===== src/rtl/sd_spi_cmd_framer_pkg.sv =====
// Shared types and constants for the SD SPI-mode command framer.
package sd_spi_cmd_framer_pkg;

   localparam int unsigned BYTE_W      = 8;
   localparam int unsigned IDX_W       = 6;
   localparam int unsigned ARG_W       = 32;
   localparam int unsigned CRC_W       = 7;
   localparam int unsigned CNT_W       = 3;
   localparam int unsigned NCR_W       = 8;
   localparam int unsigned FRAME_BYTES = 6;

   typedef enum logic [2:0] {
      ST_IDLE,
      ST_CMD,
      ST_CHECK,
      ST_ISSUE,
      ST_WAIT_RSP,
      ST_SEND,
      ST_R1OUT
   } state_t;

   // R1 response bit positions
   localparam int unsigned R1_IDLE_BIT    = 0;
   localparam int unsigned R1_ILL_CMD_BIT = 2;
   localparam int unsigned R1_COM_CRC_BIT = 3;

   localparam logic [CRC_W-1:0]  CRC7_POLY      = 7'h09;
   localparam logic [BYTE_W-1:0] IDLE_FILL      = 8'hFF;
   localparam logic [BYTE_W-1:0] R1_COM_CRC_ERR = 8'h01 << R1_COM_CRC_BIT;

endpackage


===== src/rtl/sd_spi_cmd_framer_crc7.sv =====
// sd_crc7: one-byte MSB-first CRC7 update (x^7+x^3+1), purely combinational.
module sd_crc7
   import sd_spi_cmd_framer_pkg::*;
(
   input  logic [CRC_W-1:0]  crc_in,
   input  logic [BYTE_W-1:0] data_byte,
   output logic [CRC_W-1:0]  crc_out
);

   logic [CRC_W-1:0] crc;
   logic             fb;

   always_comb begin
      crc = crc_in;
      fb  = 1'b0;
      for (int i = BYTE_W - 1; i >= 0; i--) begin
         fb  = crc[CRC_W-1] ^ data_byte[i];
         crc = {crc[CRC_W-2:0], 1'b0} ^ (fb ? CRC7_POLY : 7'h00);
      end
      crc_out = crc;
   end

endmodule


===== src/rtl/sd_spi_cmd_framer.sv =====
// Frames SD SPI-mode 6-byte commands from the SPI slave byte stream and returns R1 on MISO.
// Define SD_CRC_CHECK_EN to verify CRC7 on received frames; otherwise only the end bit is checked.
module sd_spi_cmd_framer
   import sd_spi_cmd_framer_pkg::*;
#(
   parameter int unsigned NCR_MAX = 8
)
(
   input  logic              clk,
   input  logic              rst,
   input  logic              ssel_n,
   input  logic [BYTE_W-1:0] rx_byte,
   input  logic              rx_valid,
   output logic [BYTE_W-1:0] tx_byte,
   output logic              cmd_valid,
   input  logic              cmd_ready,
   output logic [IDX_W-1:0]  cmd_idx,
   output logic [ARG_W-1:0]  cmd_arg,
   input  logic              rsp_valid,
   input  logic [BYTE_W-1:0] rsp_r1,
   output logic              rsp_timeout
);

`ifdef SD_CRC_CHECK_EN
   localparam bit CRC_CHECK = 1'b1;
`else
   localparam bit CRC_CHECK = 1'b0;
`endif
   localparam logic [NCR_W-1:0] NCR_LIMIT = NCR_W'(NCR_MAX);

   state_t            state_q, state_d;
   logic [BYTE_W-1:0] tx_q, tx_d, pending_q, pending_d, last_q, last_d;
   logic              cmd_valid_q, cmd_valid_d, timeout_q, timeout_d;
   logic [IDX_W-1:0]  idx_q, idx_d;
   logic [ARG_W-1:0]  arg_q, arg_d;
   logic [CNT_W-1:0]  byte_cnt_q, byte_cnt_d;
   logic [NCR_W-1:0]  ncr_q, ncr_d;
   logic [CRC_W-1:0]  crc_q, crc_d, crc_seed_c, crc_next_c;
   logic              frame_ok_c, ncr_hit_c;

   // A new frame restarts the CRC from zero on its start byte.
   assign crc_seed_c = (state_q == ST_IDLE) ? '0 : crc_q;

   sd_crc7 u_crc7 (
      .crc_in    (crc_seed_c),
      .data_byte (rx_byte),
      .crc_out   (crc_next_c)
   );

   assign frame_ok_c = last_q[0] && (!CRC_CHECK || (last_q[7:1] == crc_q));
   assign ncr_hit_c  = (ncr_q + NCR_W'(1)) == NCR_LIMIT;

   // State and datapath registers
   always_ff @(posedge clk or negedge rst) begin
      if (!rst) begin
         state_q     <= ST_IDLE;
         tx_q        <= IDLE_FILL;
         cmd_valid_q <= 1'b0;
         idx_q       <= '0;
         arg_q       <= '0;
         timeout_q   <= 1'b0;
         byte_cnt_q  <= '0;
         ncr_q       <= '0;
         pending_q   <= IDLE_FILL;
         last_q      <= '0;
         crc_q       <= '0;
      end else begin
         state_q     <= state_d;
         tx_q        <= tx_d;
         cmd_valid_q <= cmd_valid_d;
         idx_q       <= idx_d;
         arg_q       <= arg_d;
         timeout_q   <= timeout_d;
         byte_cnt_q  <= byte_cnt_d;
         ncr_q       <= ncr_d;
         pending_q   <= pending_d;
         last_q      <= last_d;
         crc_q       <= crc_d;
      end
   end

   // Next-state and next-output logic
   always_comb begin
      state_d     = state_q;
      tx_d        = tx_q;
      cmd_valid_d = cmd_valid_q;
      idx_d       = idx_q;
      arg_d       = arg_q;
      timeout_d   = 1'b0;
      byte_cnt_d  = byte_cnt_q;
      ncr_d       = ncr_q;
      pending_d   = pending_q;
      last_d      = last_q;
      crc_d       = crc_q;
      unique case (state_q)
         ST_IDLE: begin
            if (rx_valid && (rx_byte[7:6] == 2'b01)) begin
               idx_d      = rx_byte[5:0];
               arg_d      = '0;
               crc_d      = CRC_CHECK ? crc_next_c : '0;
               byte_cnt_d = CNT_W'(1);
               state_d    = ST_CMD;
            end
         end
         ST_CMD: begin
            if (ssel_n) begin
               byte_cnt_d = '0;
               state_d    = ST_IDLE;
            end else if (rx_valid) begin
               byte_cnt_d = byte_cnt_q + CNT_W'(1);
               if (byte_cnt_q == CNT_W'(FRAME_BYTES - 1)) begin
                  last_d  = rx_byte;
                  state_d = ST_CHECK;
               end else begin
                  arg_d = {arg_q[ARG_W-BYTE_W-1:0], rx_byte};
                  if (CRC_CHECK) crc_d = crc_next_c;
               end
            end
         end
         ST_CHECK: begin
            byte_cnt_d = '0;
            ncr_d      = '0;
            if (frame_ok_c) begin
               cmd_valid_d = 1'b1;
               state_d     = ST_ISSUE;
            end else begin
               pending_d = R1_COM_CRC_ERR;
               state_d   = ST_SEND;
            end
         end
         ST_ISSUE: begin
            // Chip select is deliberately ignored here so the core handshake is never torn.
            if (rx_valid) ncr_d = ncr_q + NCR_W'(1);
            if (rx_valid && ncr_hit_c) begin
               timeout_d   = 1'b1;
               cmd_valid_d = 1'b0;
               tx_d        = IDLE_FILL;
               state_d     = ST_IDLE;
            end else if (cmd_ready) begin
               cmd_valid_d = 1'b0;
               state_d     = ST_WAIT_RSP;
            end
         end
         ST_WAIT_RSP: begin
            tx_d = IDLE_FILL;
            if (ssel_n) begin
               state_d = ST_IDLE;
            end else if (rsp_valid) begin
               if (rx_valid) begin
                  tx_d    = rsp_r1;
                  state_d = ST_R1OUT;
               end else begin
                  pending_d = rsp_r1;
                  state_d   = ST_SEND;
               end
            end else if (rx_valid) begin
               ncr_d = ncr_q + NCR_W'(1);
               if (ncr_hit_c) begin
                  timeout_d = 1'b1;
                  state_d   = ST_IDLE;
               end
            end
         end
         ST_SEND: begin
            if (ssel_n) begin
               tx_d    = IDLE_FILL;
               state_d = ST_IDLE;
            end else if (rx_valid) begin
               tx_d    = pending_q;
               state_d = ST_R1OUT;
            end
         end
         ST_R1OUT: begin
            if (ssel_n || rx_valid) begin
               tx_d    = IDLE_FILL;
               state_d = ST_IDLE;
            end
         end
         default: state_d = ST_IDLE;
      endcase
   end

   assign tx_byte     = tx_q;
   assign cmd_valid   = cmd_valid_q;
   assign cmd_idx     = idx_q;
   assign cmd_arg     = arg_q;
   assign rsp_timeout = timeout_q;

endmodule


===== config.mk =====
export PLATFORM = ihp-sg13g2
export DESIGN_NAME = sd_spi_cmd_framer
export DESIGN_NICKNAME = d
export VERILOG_FILES = /design/src/rtl/sd_spi_cmd_framer_pkg.sv /design/src/rtl/sd_spi_cmd_framer_crc7.sv /design/src/rtl/sd_spi_cmd_framer.sv
export SDC_FILE = /design/constraint.sdc
export NUM_CORES = 1
export LEC_CHECK = 0
export BUFFER_PORTS_ARGS = -buffer_cell sg13g2_buf_4
export CAP_MARGIN = 20
export CORE_MARGIN = 35
export CORE_UTILIZATION = 45
export CTS_CLUSTER_DIAMETER = 60
export CTS_CLUSTER_SIZE = 6
export DETAILED_ROUTE_END_ITERATION = 6
export HOLD_SLACK_MARGIN = 0.1
export PLACE_DENSITY = 0.7
export SLEW_MARGIN = 25
export SYNTH_ARGS = -nofsm -noshare
export SYNTH_HDL_FRONTEND = slang
export SYNTH_SLANG_ARGS = --single-unit

===== constraint.sdc =====
create_clock -name clk -period 1.15 [get_ports clk]
set_clock_uncertainty 0.15 [all_clocks]
set_input_delay 0.23 -clock clk [delete_from_list [all_inputs] [get_ports clk]]
set_output_delay 0.23 -clock clk [all_outputs]
set_load 0.02 [all_outputs]

Word level (Yosys, flattened, before mapping):

Index checks and enable logic that the tools add are counted.
Widths: inputs -> output; s select.

* add/subtract/negate cells: 2
* eq/ne operators: 27
* multiplexer cells: 51
* bitwise gates (word level): 1
* reduce and logical (&&, ||, !) cells: 19

Operators by type and width (count)
* $mux 32: 4
* $mux 8: 14
* $pmux 32 s2: 1
* $mux 3: 16
* $pmux 8 s4: 1
* $pmux 8 s3: 1
* $ne 2x2->1 const B: 11
* $pmux 3 s7: 1
* $pmux 8 s2: 1
* $eq 3x3->1 const B: 4
* $ne 3x3->1 const B: 4
* $reduce_and 5->1: 2
* $pmux 3 s3: 1
* $reduce_and 3->1: 3
* $add 8x1->8 const B: 1
* $eq 8x4->1 const B: 1
* $mux 1: 8
* $ne 4x4->1 const B: 2
* $reduce_and 4->1: 2
* $reduce_and 8->1: 1
* $eq 3x2->1 const B: 2
* $reduce_bool 2->1: 3
* $reduce_bool 3->1: 2
* $pmux 1 s2: 2
* other kinds (11): 12

* register bits after elaboration: 71
* bits of input ports: 22
* output and inout port bits: 48
* logic and storage cells: 110

Longest topological paths before layout:

Gate-level depths: netlist of run 1.

* word-level depth: 7
* gate-level depth with buffers: 8

Worst setup path before layout of run 1:

OpenSTA, ideal clock, no wires.

* kind: input to register
* start: input ssel_n
* end: register arg_q[10], in the netlist cmd_arg[10]
* library setup time: 0.128 ns
* arrival time: 0.987 ns
* required time: 0.872 ns
* setup slack: -0.115 ns
* cell stages on the path: 8
* path through: buf_4 nor2b_1 a21oi_1 nor4_1 buf_2 buf_8 nand3_1 o21ai_1

* cells in the longest elaborated chain, start to end: 2

RTL lines
* start, declared: line sd_spi_cmd_framer.sv:11 `input logic ssel_n,`
* $ne 2x2->1 (no line)
* $reduce_and 5->1 (no line)
* end signal, assigned: line sd_spi_cmd_framer.sv:72 `arg_q <= arg_d;`
* end, declared: line sd_spi_cmd_framer.sv:35 `logic [ARG_W-1:0] arg_q, arg_d;`

Every way passes these cells.
A chain may end at the register's enable or synchronous reset.

Worst setup path in the final report of run 1:

* start: register state_q[1]
* end: register state_q[0]

* cells in the longest elaborated chain, start to end: 3

RTL lines
* start, declared: line sd_spi_cmd_framer.sv:31 `state_t state_q, state_d;`
* start signal, assigned: line sd_spi_cmd_framer.sv:68 `state_q <= state_d;`
* $eq 3x3->1 (tied with other cells): line sd_spi_cmd_framer.sv:95 `unique case (state_q)`
* $ne 4x4->1 (no line) (tied with other cells)
* $reduce_and 8->1 (no line)

Several ways; a longest one is shown, not always the timed one.

==> flow_results.xml, run 1 <==
<?xml version="1.0" encoding="UTF-8"?>
<metrics>
  <group name="logic_synthesis">
    <metric name="ys_dominant_reg_cell" unit="">sg13g2_dfrbpq_1</metric>
    <metric name="synth_top_cells_by_area" unit="">sg13g2_dfrbpq_1 (54%), sg13g2_o21ai_1 (8.0%), sg13g2_mux2_1 (7.9%), sg13g2_nand3_1 (5.6%), sg13g2_inv_1 (3.6%)</metric>
    <metric name="synth.top_cells.by_count" unit="">sg13g2_dfrbpq_1 (71), sg13g2_o21ai_1 (57), sg13g2_inv_1 (43)</metric>
    <metric name="seq_area_frac_synth" unit="">0.540</metric>
    <metric name="synth_largest_type_area_fraction" unit="">0.540</metric>
    <metric name="yosys.area.top_type" unit="">sg13g2_dfrbpq_1</metric>
    <metric name="synthDistinctLibCells" unit="">35</metric>
    <metric name="ys_warn_count" unit="">1</metric>
    <metric name="synth_nets" unit="">389</metric>
    <metric name="synthMostInstantiatedCell" unit="">sg13g2_dfrbpq_1</metric>
    <metric name="mappedNetlistArea" unit="µm²">6440</metric>
    <metric name="postSynthRegisterBits" unit="">71</metric>
    <metric name="syn-instance-count" unit="">367</metric>
    <metric name="avg_synthesized_cell_area" unit="µm²">17.5</metric>
  </group>
  <group name="timing">
    <metric name="headroom_to_the_max_slew_limit" unit="">0.918</metric>
    <metric name="setup_viol" unit="">70</metric>
    <metric name="worst_hold_slack" unit="ns">0.0925</metric>
    <metric name="final.setup.worst_slack" unit="ns">-0.210</metric>
    <metric name="grt_setup_unrepaired" unit="">true</metric>
    <metric name="finalHoldViolations" unit="">0</metric>
    <metric name="finalSetupTns" unit="ns">-8.07</metric>
    <metric name="drv_fanout" unit="">1</metric>
    <metric name="final_max_slew_viol_count" unit="">0</metric>
    <metric name="finalCritPeriodShare" unit="">1.18</metric>
    <metric name="finalCriticalPeriod" unit="ns">1.36</metric>
    <metric name="maxClockFrequency" unit="MHz">736</metric>
    <metric name="worst_pin_slew" unit="ns">0.205</metric>
  </group>
  <group name="cts">
    <metric name="cts.root.buffer_cell" unit="">sg13g2_buf_4</metric>
    <metric name="clockBufferDepth" unit="">2</metric>
    <metric name="tritoncts_clock_tree" unit="">built</metric>
    <metric name="cts.sinks" unit="">71</metric>
    <metric name="cts_hold_buf" unit="">19</metric>
    <metric name="numCtsBuffers" unit="">17</metric>
    <metric name="cts.clk_slew.worst_paths" unit="ns">0.04</metric>
    <metric name="worst_skew_pair.late_latency" unit="ns">0.34</metric>
    <metric name="cts_h_tree_depth" unit="">4</metric>
  </group>
  <group name="floorplan">
    <metric name="die-height" unit="µm">190</metric>
    <metric name="dieWidth" unit="µm">190</metric>
    <metric name="floorplan.rows" unit="">30</metric>
    <metric name="die-area" unit="µm²">35900</metric>
    <metric name="core_area" unit="µm²">13600</metric>
    <metric name="effective_utilization_at_floorplan" unit="">0.475</metric>
    <metric name="nWellTaps" unit="">0</metric>
    <metric name="io-pin-count" unit="">70</metric>
  </group>
  <group name="final_layout">
    <metric name="n_antenna_cell" unit="">0</metric>
    <metric name="layout-drive-gt1-share" unit="">0.296</metric>
    <metric name="layout.cells.non_filler" unit="">608</metric>
    <metric name="final.fill_count" unit="">550</metric>
    <metric name="layout-area-overhead-vs-synth" unit="%">53.3</metric>
    <metric name="nets" unit="">617</metric>
    <metric name="postLayoutCellArea" unit="µm²">9860</metric>
  </group>
  <group name="route">
    <metric name="drt_pass1_iterations" unit="">4</metric>
    <metric name="detailroute.via_count" unit="">3420</metric>
    <metric name="drcViolationCount" unit="">0</metric>
    <metric name="wl_per_cell" unit="µm">26.6</metric>
    <metric name="drt_iter0_markers" unit="">176</metric>
    <metric name="route.final.wire_length" unit="mm">16.1</metric>
    <metric name="drtAntennaViolNets" unit="">0</metric>
    <metric name="viasPerCell" unit="">5.63</metric>
  </group>
  <group name="critical_path">
    <metric name="cp_top_family" unit="">buffers and inverters</metric>
    <metric name="rr_endpoint" unit="">state_q[0]$_DFFE_PN0P_</metric>
    <metric name="crit_fanout" unit="">6</metric>
    <metric name="setup.reg_to_reg.worst_slack" unit="ns">-0.21</metric>
    <metric name="max_stage_delay" unit="ns">0.22</metric>
    <metric name="r2r_start" unit="">state_q[1]$_DFFE_PN0P_</metric>
    <metric name="worst-path-stages" unit="">8</metric>
    <metric name="crit_arrival" unit="ns">1.42</metric>
    <metric name="timing.critical_path.from_type" unit="">flop</metric>
    <metric name="crit_chain" unit="">or3_1, a21oi_2, buf_1, buf_2, a21oi_1, nand3_1, buf_1, mux2_1</metric>
    <metric name="cp.required" unit="ns">1.21</metric>
    <metric name="critical_path_buf_inv_count" unit="">3</metric>
    <metric name="worst_path_max_delay_cell" unit="">sg13g2_dfrbpq_2</metric>
    <metric name="crit_top_cell" unit="">sg13g2_buf_1</metric>
    <metric name="critPathKind" unit="">flop to flop</metric>
    <metric name="ff2ff_path_depth" unit="">8</metric>
    <metric name="worst_setup_path_end_kind" unit="">flop</metric>
  </group>
  <group name="placement">
    <metric name="gpl.final_weighted_congestion" unit="">0.495</metric>
    <metric name="dpl_cell_area" unit="µm²">8190</metric>
    <metric name="pre_cts_ws" unit="ns">-0.283</metric>
    <metric name="place.detailed.hpwl" unit="mm">11.0</metric>
    <metric name="io_buffers" unit="">69</metric>
    <metric name="placedCellCount" unit="">522</metric>
  </group>
  <group name="grt">
    <metric name="grt_pass1_vias" unit="">3458</metric>
    <metric name="grt_util_all_layers" unit="">0.0566</metric>
    <metric name="wire_length_of_the_first_global_routing_pass" unit="mm">23.4</metric>
    <metric name="grt_start_max_net_pins" unit="">17</metric>
    <metric name="grt_overflow_total" unit="">0</metric>
    <metric name="antenna_found_initial" unit="">0</metric>
  </group>
  <group name="min_path">
    <metric name="timing.hold.worst.start" unit="">rsp_valid</metric>
    <metric name="holdPathStages" unit="">5</metric>
    <metric name="hold_path_class" unit="">primary input to flop</metric>
    <metric name="hold-path-endpoint" unit="">rsp_timeout$_DFF_PN0_</metric>
  </group>
  <group name="job">
    <metric name="drv.max_cap_violation_count" unit="">0</metric>
  </group>
  <group name="power_and_ir_drop">
    <metric name="vdd_ir_drop_max" unit="V">0.0227</metric>
    <metric name="power-per-cell-area" unit="nW/µm²">1160</metric>
    <metric name="leakage" unit="nW">338</metric>
  </group>
  <group name="run_status">
    <metric name="violations" unit="">fanout limit, setup timing</metric>
    <metric name="status" unit="">complete, but fails checks</metric>
  </group>
</metrics>
==> worst max-delay path by stage <==
stage          slack [ns]                    from                      end
3_3_place_gp        -0.28              rx_byte[6]  cmd_arg[21]$_DFFE_PN0P_
2_1_floorplan       -0.07                  ssel_n  cmd_arg[17]$_DFFE_PN0P_
4_1_cts             -0.13    ncr_q[7]$_DFFE_PN0P_   state_q[0]$_DFFE_PN0P_
5_1_grt             -0.30    ncr_q[5]$_DFFE_PN0P_   state_q[0]$_DFFE_PN0P_
3_5_place_dp        -0.28              rx_byte[6]  cmd_arg[28]$_DFFE_PN0P_
6_report            -0.21  state_q[1]$_DFFE_PN0P_   state_q[0]$_DFFE_PN0P_
==> sequential cells by signal (all words and copies together) (netlist names) <==
register     count
rsp_timeout      1
cmd_valid        1
tx_byte          8
byte_cnt_q       3
last_q           1
cmd_idx          6
cmd_arg         32
pending_q        8
state_q          3
ncr_q            8
==> metrics by stage <==
step | util | total power, mW
2_1_floorplan | - | 6.53
3_3_place_gp | 0.604 | 7.88
3_5_place_dp | 0.604 | 7.96
4_1_cts | 0.702 | 10.8
5_1_grt | 0.728 | 11.9
6_report | 0.728 | 11.5
==> worst register-to-register path: cells and delay by family (launching register included) <==
kind            cells  stage delay, ns
compound gates      2            0.13
buf+inv             3            0.30
flops               1            0.22
simple gates        2            0.30
mux                 1            0.14
==> area by class of cell <==
| type | instances | area [µm²] | share of cell area |
|---|---|---|---|
| clock buffers | 23 | 435 | 0.0441 |
| clock inverters | 9 | 49.0 | 0.00497 |
| inverters | 44 | 252 | 0.0256 |
| multi-input cells | 231 | 2460 | 0.249 |
| flip-flops and latches | 71 | 3490 | 0.354 |
| repair buffers | 230 | 3180 | 0.322 |
==> where the power goes <==
group	switching, mW	total, mW	internal (mW)
Sequential	0.272	4.49	4.22
Clock	0.732	1.86	1.13
Combinational	2.08	5.09	3.02
Total	3.08	11.4	8.37
==> layer usage <==
metal,global-route usage,vias to the layer above,share of wire,wire length (µm)
Metal5,0,-,0,0
Metal4,0,0,0.016,262
Metal3,0.0841,48,0.39,6350
Metal2,0.149,1607,0.59,9530
Metal1,-,1765,-,-
==> cell usage in the layout (no fill, tap or decap), drive strengths merged, types with 4 or more instances in the layout <==
| cell | netlist | layout |
|---|---|---|
| dfrbpq | 71 | 71 |
| nor2b | 8 | 8 |
| o21ai | 57 | 57 |
| nand2b | 8 | 8 |
| nand2 | 25 | 25 |
| mux2 | 28 | 28 |
| nor2 | 18 | 18 |
| a22oi | 4 | 4 |
| nand3 | 40 | 40 |
| and2 | 7 | 7 |
| dlygate4sd3 | 0 | 19 |
| buf | 21 | 234 |
| a21oi | 13 | 13 |
| inv | 44 | 53 |
==> what timing repair did <==
action | in CTS | in global routing
endpoints found under the hold margin | 39 | 1
pin swaps | 24 | 20
setup buffers | 17 | 25
setup endpoints to repair | 64 | 70
resized for setup | 44 | 29
==> cell families (layout without fill, tap and decap cells) <==
group                  count (synthesis)  after routing  synth area share
AO/OA/AOI/OAI                         78             78             0.116
multiplexers                          28             28            0.0789
flip-flops                            71             71             0.540
buffers and inverters                 65            306            0.0877
AND/OR/NAND/NOR                      125            125             0.176
Note: power is estimated with default switching activity, not from simulation.
==> inputs of run 2 (changes only) <==
Settings changed: CTS_BUF_LIST set to sg13g2_buf_2.
==> run 2 against run 1 <==
- the flow still finishes with violations (fanout limit, setup timing)
- critical path depth unchanged
- combinational power about the same
- fmax up 2.1%
- routed wire length up 3.0%
- largest cell class unchanged
- highest routed layer unchanged
==> flow_results.xml, run 2 (synthesis gave the netlist of run 1 again) <==
<?xml version="1.0" encoding="UTF-8"?>
<metrics>
  <group name="route">
    <metric name="drtAntennaViolNets" unit="">0</metric>
    <metric name="route.final.wire_length" unit="mm">16.6</metric>
    <metric name="drcViolationCount" unit="">0</metric>
    <metric name="drt_iter0_markers" unit="">146</metric>
    <metric name="metal2_length" unit="mm">9.58</metric>
    <metric name="drt_pass1_iterations" unit="">4</metric>
    <metric name="wl_metal3" unit="mm">6.46</metric>
    <metric name="detailroute.via_count" unit="">3543</metric>
    <metric name="wl_per_cell" unit="µm">27.3</metric>
    <metric name="viasPerCell" unit="">5.82</metric>
    <metric name="metal4RoutedLength" unit="µm">589</metric>
  </group>
  <group name="timing">
    <metric name="grt_setup_unrepaired" unit="">true</metric>
    <metric name="final_max_slew_viol_count" unit="">0</metric>
    <metric name="headroom_to_the_max_slew_limit" unit="">0.918</metric>
    <metric name="finalHoldViolations" unit="">0</metric>
    <metric name="worst_hold_slack" unit="ns">0.152</metric>
    <metric name="finalSetupTns" unit="ns">-8.02</metric>
    <metric name="finalCritPeriodShare" unit="">1.16</metric>
    <metric name="worst_pin_slew" unit="ns">0.206</metric>
    <metric name="final.setup.worst_slack" unit="ns">-0.181</metric>
    <metric name="setup_viol" unit="">70</metric>
    <metric name="finalCriticalPeriod" unit="ns">1.33</metric>
    <metric name="maxClockFrequency" unit="MHz">751</metric>
    <metric name="drv_fanout" unit="">1</metric>
  </group>
  <group name="job">
    <metric name="drv.max_cap_violation_count" unit="">0</metric>
  </group>
  <group name="run_status">
    <metric name="violations" unit="">fanout limit, setup timing</metric>
    <metric name="status" unit="">complete, but fails checks</metric>
  </group>
  <group name="critical_path">
    <metric name="cp_top_family" unit="">buffers and inverters</metric>
    <metric name="crit_chain" unit="">buf_8, buf_2, nand2b_1, o21ai_1, a22oi_1, nand3_1, buf_2, mux2_1</metric>
    <metric name="critical_path_buf_inv_count" unit="">3</metric>
    <metric name="worst_setup_path_end_kind" unit="">flop</metric>
    <metric name="setup.reg_to_reg.worst_slack" unit="ns">-0.18</metric>
    <metric name="crit_fanout" unit="">7</metric>
    <metric name="ff2ff_path_depth" unit="">8</metric>
    <metric name="worst-path-stages" unit="">8</metric>
    <metric name="max_stage_delay" unit="ns">0.21</metric>
    <metric name="crit_top_cell" unit="">sg13g2_buf_2</metric>
    <metric name="rr_endpoint" unit="">state_q[0]$_DFFE_PN0P_</metric>
    <metric name="worst_path_max_delay_cell" unit="">sg13g2_dfrbpq_2</metric>
    <metric name="crit_end" unit="">state_q[0]$_DFFE_PN0P_</metric>
    <metric name="critPathKind" unit="">flop to flop</metric>
    <metric name="timing.critical_path.from" unit="">state_q[0]$_DFFE_PN0P_</metric>
    <metric name="cp.required" unit="ns">1.22</metric>
    <metric name="crit_arrival" unit="ns">1.40</metric>
    <metric name="r2r_start" unit="">state_q[0]$_DFFE_PN0P_</metric>
    <metric name="timing.critical_path.from_type" unit="">flop</metric>
  </group>
  <group name="final_layout">
    <metric name="most-common-layout-cells" unit="">sg13g2_buf_1 (77), sg13g2_buf_4 (73), sg13g2_dfrbpq_1 (61)</metric>
    <metric name="final.fill_count" unit="">580</metric>
    <metric name="number_of_flip_flops_under_the_largest_register_name" unit="">32</metric>
    <metric name="final-seq-area" unit="µm²">3500</metric>
    <metric name="postLayoutCellArea" unit="µm²">9710</metric>
    <metric name="nets" unit="">618</metric>
    <metric name="layout-drive-gt1-share" unit="">0.327</metric>
    <metric name="n_antenna_cell" unit="">0</metric>
    <metric name="most_common_library_cell_in_the_layout_ignoring_fill_and_taps" unit="">sg13g2_buf_1</metric>
    <metric name="multi_input_area" unit="µm²">2480</metric>
    <metric name="layout-area-overhead-vs-synth" unit="%">50.8</metric>
  </group>
  <group name="placement">
    <metric name="dpl_cell_area" unit="µm²">8190</metric>
    <metric name="io_buffers" unit="">69</metric>
    <metric name="pre_cts_ws" unit="ns">-0.283</metric>
    <metric name="gpl.final_weighted_congestion" unit="">0.495</metric>
    <metric name="place.detailed.hpwl" unit="mm">11.0</metric>
  </group>
  <group name="grt">
    <metric name="grt_pass1_vias" unit="">3463</metric>
    <metric name="wire_length_of_the_first_global_routing_pass" unit="mm">23.7</metric>
    <metric name="grt_util_all_layers" unit="">0.0572</metric>
    <metric name="antenna_found_initial" unit="">0</metric>
    <metric name="grt_start_max_net_pins" unit="">17</metric>
    <metric name="grt_overflow_total" unit="">0</metric>
  </group>
  <group name="floorplan">
    <metric name="nWellTaps" unit="">0</metric>
    <metric name="effective_utilization_at_floorplan" unit="">0.475</metric>
    <metric name="floorplan.rows" unit="">30</metric>
    <metric name="die-area" unit="µm²">35900</metric>
    <metric name="core_area" unit="µm²">13600</metric>
    <metric name="io-pin-count" unit="">70</metric>
    <metric name="die-height" unit="µm">190</metric>
    <metric name="dieWidth" unit="µm">190</metric>
  </group>
  <group name="power_and_ir_drop">
    <metric name="vdd_ir_drop_max" unit="V">0.0157</metric>
    <metric name="p_total" unit="mW">10.6</metric>
    <metric name="power-per-cell-area" unit="nW/µm²">1090</metric>
    <metric name="leakage" unit="nW">340</metric>
  </group>
  <group name="cts">
    <metric name="clockBufferDepth" unit="">2</metric>
    <metric name="numCtsBuffers" unit="">17</metric>
    <metric name="tritoncts_clock_tree" unit="">built</metric>
    <metric name="cts_h_tree_depth" unit="">4</metric>
    <metric name="cts.clk_slew.worst_paths" unit="ns">0.08</metric>
    <metric name="worst_skew_pair.late_latency" unit="ns">0.34</metric>
    <metric name="cts.root.buffer_cell" unit="">sg13g2_buf_2</metric>
    <metric name="cts.sinks" unit="">71</metric>
  </group>
  <group name="min_path">
    <metric name="hold_path_class" unit="">flop to flop</metric>
  </group>
</metrics>
## run 2: per-layer routing
| metal | share of wire | GRT usage |
|---|---|---|
| Metal5 | 0 | 0 |
| Metal4 | 0.035 | 0 |
| Metal3 | 0.39 | 0.0840 |
| Metal2 | 0.58 | 0.152 |
## run 2: how the worst min path moves through the flow
stage / start / endpoint / slack [ns] / cells past startpoint
after floorplan: ncr_q[3]$_DFFE_PN0P_ / ncr_q[3]$_DFFE_PN0P_ / 0.13 / 2
after global placement: cmd_valid$_DFFE_PN0P_ / cmd_valid$_DFFE_PN0P_ / 0.14 / 2
after detailed placement: cmd_valid$_DFFE_PN0P_ / cmd_valid$_DFFE_PN0P_ / 0.14 / 2
after CTS: rsp_r1[3] / pending_q[3]$_DFFE_PN1P_ / -0.01 / 3
after global routing: ssel_n / last_q[0]$_DFFE_PN0P_ / 0.10 / 5
final: cmd_arg[8]$_DFFE_PN0P_ / cmd_arg[16]$_DFFE_PN0P_ / 0.15 / 2
## run 2: cell type report
cell class	instances	share of cell area
timing repair buffer	231	0.331
clock inverter	9	0.00505
clock buffer	23	0.0215
multi-input combinational	231	0.256
inverter	44	0.0260
sequential	71	0.360
## run 2: tightest hold or removal path: stages (launching register included)
cell             delay (ns)
sg13g2_dfrbpq_1        0.20
sg13g2_nand3_1         0.04
sg13g2_o21ai_1         0.04
## run 2: where the power goes
group | switching, mW | internal (mW)
clock | 0.615 | 0.410
combinational | 2.06 | 3.01
sequential | 0.286 | 4.19
## run 2: timing repair
item,CTS,global route
hold buffers,19,2
setup buffers,20,24
endpoints found under the hold margin,40,3
resized for setup,49,45
gates cloned,0,0
endpoints found under the setup margin,64,75
pin swaps,24,26
## run 2: through the flow
step,instances,utilization
5_1_grt,609,0.716
4_1_cts,591,0.692
6_report,609,0.716
3_5_place_dp,522,0.604
3_3_place_gp,522,0.604
2_1_floorplan,367,-
==> inputs of run 3 (changes only) <==
Settings changed: PLACE_DENSITY 0.7 to 0.68, RECOVER_POWER set to 100.
Clock period 1.15 ns to 1.5 ns, I/O delays scaled along.
==> run 3 against run 2 <==
- the run ends with fanout limit unresolved
- power down 41%
- combinational power down 59%
- count of clock-buffer cells in the layout down 6
- non-clock buffer count down 77
- sequential cell count unchanged
- clock power down 36%
- register-to-register slack better by 0.29 ns
- critical path type is now primary input to flop
- highest routed layer unchanged
==> flow_results.xml, run 3 (synthesis gave the netlist of run 1 again) <==
<?xml version="1.0" encoding="UTF-8"?>
<metrics>
  <group name="power_and_ir_drop">
    <metric name="vdd_ir_drop_max" unit="V">0.00872</metric>
    <metric name="leakage" unit="nW">400</metric>
    <metric name="power-per-cell-area" unit="nW/µm²">787</metric>
    <metric name="p_total" unit="mW">6.19</metric>
  </group>
  <group name="route">
    <metric name="drt_pass1_iterations" unit="">4</metric>
    <metric name="drcViolationCount" unit="">0</metric>
    <metric name="wl_per_cell" unit="µm">25.7</metric>
    <metric name="viasPerCell" unit="">5.63</metric>
    <metric name="drtAntennaViolNets" unit="">0</metric>
    <metric name="detailroute.via_count" unit="">2961</metric>
    <metric name="drt_iter0_markers" unit="">126</metric>
    <metric name="route.final.wire_length" unit="mm">13.5</metric>
  </group>
  <group name="run_status">
    <metric name="violations" unit="">fanout limit</metric>
    <metric name="status" unit="">complete, but fails checks</metric>
  </group>
  <group name="final_layout">
    <metric name="number_of_flip_flops_under_the_largest_register_name" unit="">32</metric>
    <metric name="post-route-util" unit="">0.580</metric>
    <metric name="layout-area-overhead-vs-synth" unit="%">22.2</metric>
    <metric name="nets" unit="">541</metric>
    <metric name="most_common_library_cell_in_the_layout_ignoring_fill_and_taps" unit="">sg13g2_buf_1</metric>
    <metric name="layout.cells.non_filler" unit="">526</metric>
    <metric name="postLayoutCellArea" unit="µm²">7860</metric>
    <metric name="n_antenna_cell" unit="">0</metric>
    <metric name="most-common-layout-cells" unit="">sg13g2_buf_1 (102), sg13g2_dfrbpq_1 (70), sg13g2_o21ai_1 (57)</metric>
    <metric name="layout-drive-gt1-share" unit="">0.124</metric>
  </group>
  <group name="grt">
    <metric name="wire_length_of_the_first_global_routing_pass" unit="mm">20.7</metric>
    <metric name="grt_util_all_layers" unit="">0.0505</metric>
    <metric name="grt_pass1_vias" unit="">3110</metric>
    <metric name="antenna_found_initial" unit="">0</metric>
    <metric name="grt_start_max_net_pins" unit="">17</metric>
    <metric name="grt_overflow_total" unit="">0</metric>
  </group>
  <group name="timing">
    <metric name="finalSetupTns" unit="ns">0</metric>
    <metric name="worst_pin_slew" unit="ns">0.239</metric>
    <metric name="final.setup.worst_slack" unit="ns">0.0473</metric>
    <metric name="finalCriticalPeriod" unit="ns">1.45</metric>
    <metric name="worst_hold_slack" unit="ns">0.146</metric>
    <metric name="finalHoldViolations" unit="">0</metric>
    <metric name="maxClockFrequency" unit="MHz">688</metric>
    <metric name="headroom_to_the_max_slew_limit" unit="">0.905</metric>
    <metric name="finalCritPeriodShare" unit="">0.968</metric>
    <metric name="drv_fanout" unit="">1</metric>
    <metric name="grt_setup_unrepaired" unit="">false</metric>
    <metric name="setup_viol" unit="">0</metric>
    <metric name="final_max_slew_viol_count" unit="">0</metric>
  </group>
  <group name="min_path">
    <metric name="hold_path_class" unit="">primary input to flop</metric>
  </group>
  <group name="critical_path">
    <metric name="max_stage_delay" unit="ns">0.36</metric>
    <metric name="timing.critical_path.from_type" unit="">primary input</metric>
    <metric name="crit_arrival" unit="ns">1.49</metric>
    <metric name="worst_path_max_delay_cell" unit="">sg13g2_dlygate4sd3_1</metric>
    <metric name="critPathKind" unit="">primary input to flop</metric>
    <metric name="crit_fanout" unit="">8</metric>
    <metric name="crit_chain" unit="">dlygate4sd3_1, buf_4, nor2b_2, a21oi_1, nor4_2, buf_2, buf_8, buf_1, nand3_1, o21ai_1</metric>
    <metric name="worst_setup_path_end_kind" unit="">flop</metric>
    <metric name="cp.required" unit="ns">1.54</metric>
  </group>
  <group name="cts">
    <metric name="cts.clk_slew.worst_paths" unit="ns">0.06</metric>
    <metric name="tritoncts_clock_tree" unit="">built</metric>
    <metric name="worst_skew_pair.late_latency" unit="ns">0.32</metric>
    <metric name="cts.sinks" unit="">71</metric>
    <metric name="clockBufferDepth" unit="">2</metric>
    <metric name="cts_h_tree_depth" unit="">4</metric>
    <metric name="cts.root.buffer_cell" unit="">sg13g2_buf_2</metric>
    <metric name="cts_setup_buffers" unit="">0</metric>
    <metric name="numCtsBuffers" unit="">17</metric>
  </group>
  <group name="floorplan">
    <metric name="core_area" unit="µm²">13600</metric>
    <metric name="io-pin-count" unit="">70</metric>
    <metric name="dieWidth" unit="µm">190</metric>
    <metric name="nWellTaps" unit="">0</metric>
    <metric name="die-area" unit="µm²">35900</metric>
    <metric name="die-height" unit="µm">190</metric>
    <metric name="effective_utilization_at_floorplan" unit="">0.475</metric>
    <metric name="floorplan.rows" unit="">30</metric>
  </group>
  <group name="placement">
    <metric name="place.detailed.hpwl" unit="mm">10.7</metric>
    <metric name="dpl_cell_area" unit="µm²">7720</metric>
    <metric name="io_buffers" unit="">69</metric>
    <metric name="pre_cts_ws" unit="ns">-0.00789</metric>
    <metric name="gpl.final_weighted_congestion" unit="">0.509</metric>
    <metric name="placedCellCount" unit="">481</metric>
  </group>
  <group name="job">
    <metric name="drv.max_cap_violation_count" unit="">0</metric>
  </group>
</metrics>
-- run 3: cell count changes in the layout (fill, tap and decap cells not counted), moves of 4 or more --
cell / previous run / this run
sg13g2_buf_1: 77 / 102
sg13g2_a21oi_1: 6 / 12
sg13g2_buf_16: 10 / 0
sg13g2_dfrbpq_2: 10 / 1
sg13g2_nor2b_1: 3 / 7
sg13g2_buf_2: 49 / 24
sg13g2_dfrbpq_1: 61 / 70
sg13g2_a21oi_2: 7 / 1
sg13g2_buf_8: 24 / 4
sg13g2_buf_4: 73 / 22
sg13g2_nor2b_2: 5 / 1
-- run 3: final timing paths --
| path | from | end | slack [ns] | depth (start not counted) |
|---|---|---|---|---|
| setup / recovery | rx_byte[7] | cmd_arg[16]$_DFFE_PN0P_ | 0.05 | 10 |
| hold / removal | cmd_ready | cmd_valid$_DFFE_PN0P_ | 0.15 | 4 |
| setup reg to reg | state_q[2]$_DFFE_PN0P_ | ncr_q[3]$_DFFE_PN0P_ | 0.11 | 7 |
| hold reg to reg | cmd_arg[29]$_DFFE_PN0P_ | cmd_arg[29]$_DFFE_PN0P_ | 0.15 | 2 |
| max in group asynchronous | rst | tx_byte[3]$_DFFE_PN1P_ | 0.19 | 4 |
| min in group asynchronous | rst | cmd_idx[5]$_DFFE_PN0P_ | 0.45 | 2 |
-- run 3: area by class of cell --
cell class	instances	area [µm²]
inverters	44	252
clock inverters	9	49.0
flip-flops and latches	71	3480
repair buffers	154	1530
clock buffers	17	154
fillers	725	5690
multi-input cells	231	2400
-- run 3: repair_timing --
item | CTS | global route
endpoints found under the setup margin | 0 | 18
resized for setup | 0 | 9
hold buffers | 19 | 0
hold endpoints to repair | 34 | 0
-- run 3: report_power, final --
part           total, mW  internal, mW  switching (mW)
registers           3.45          3.21           0.236
logic               2.08         0.939            1.14
clock network      0.663         0.238           0.424
-- run 3: routing by layer --
layer | wire, µm | GRT usage
Metal2 | 7380 | 0.123
Metal4 | 196 | 0
Metal5 | 0 | 0
Metal3 | 5940 | 0.0828
-- run 3: worst max-delay path: cells and delay by family --
| kind | cells | cell delay (ns) |
|---|---|---|
| AO/OA/AOI/OAI | 2 | 0.16 |
| AND/OR/NAND/NOR | 3 | 0.27 |
| buffers and inverters | 5 | 0.77 |
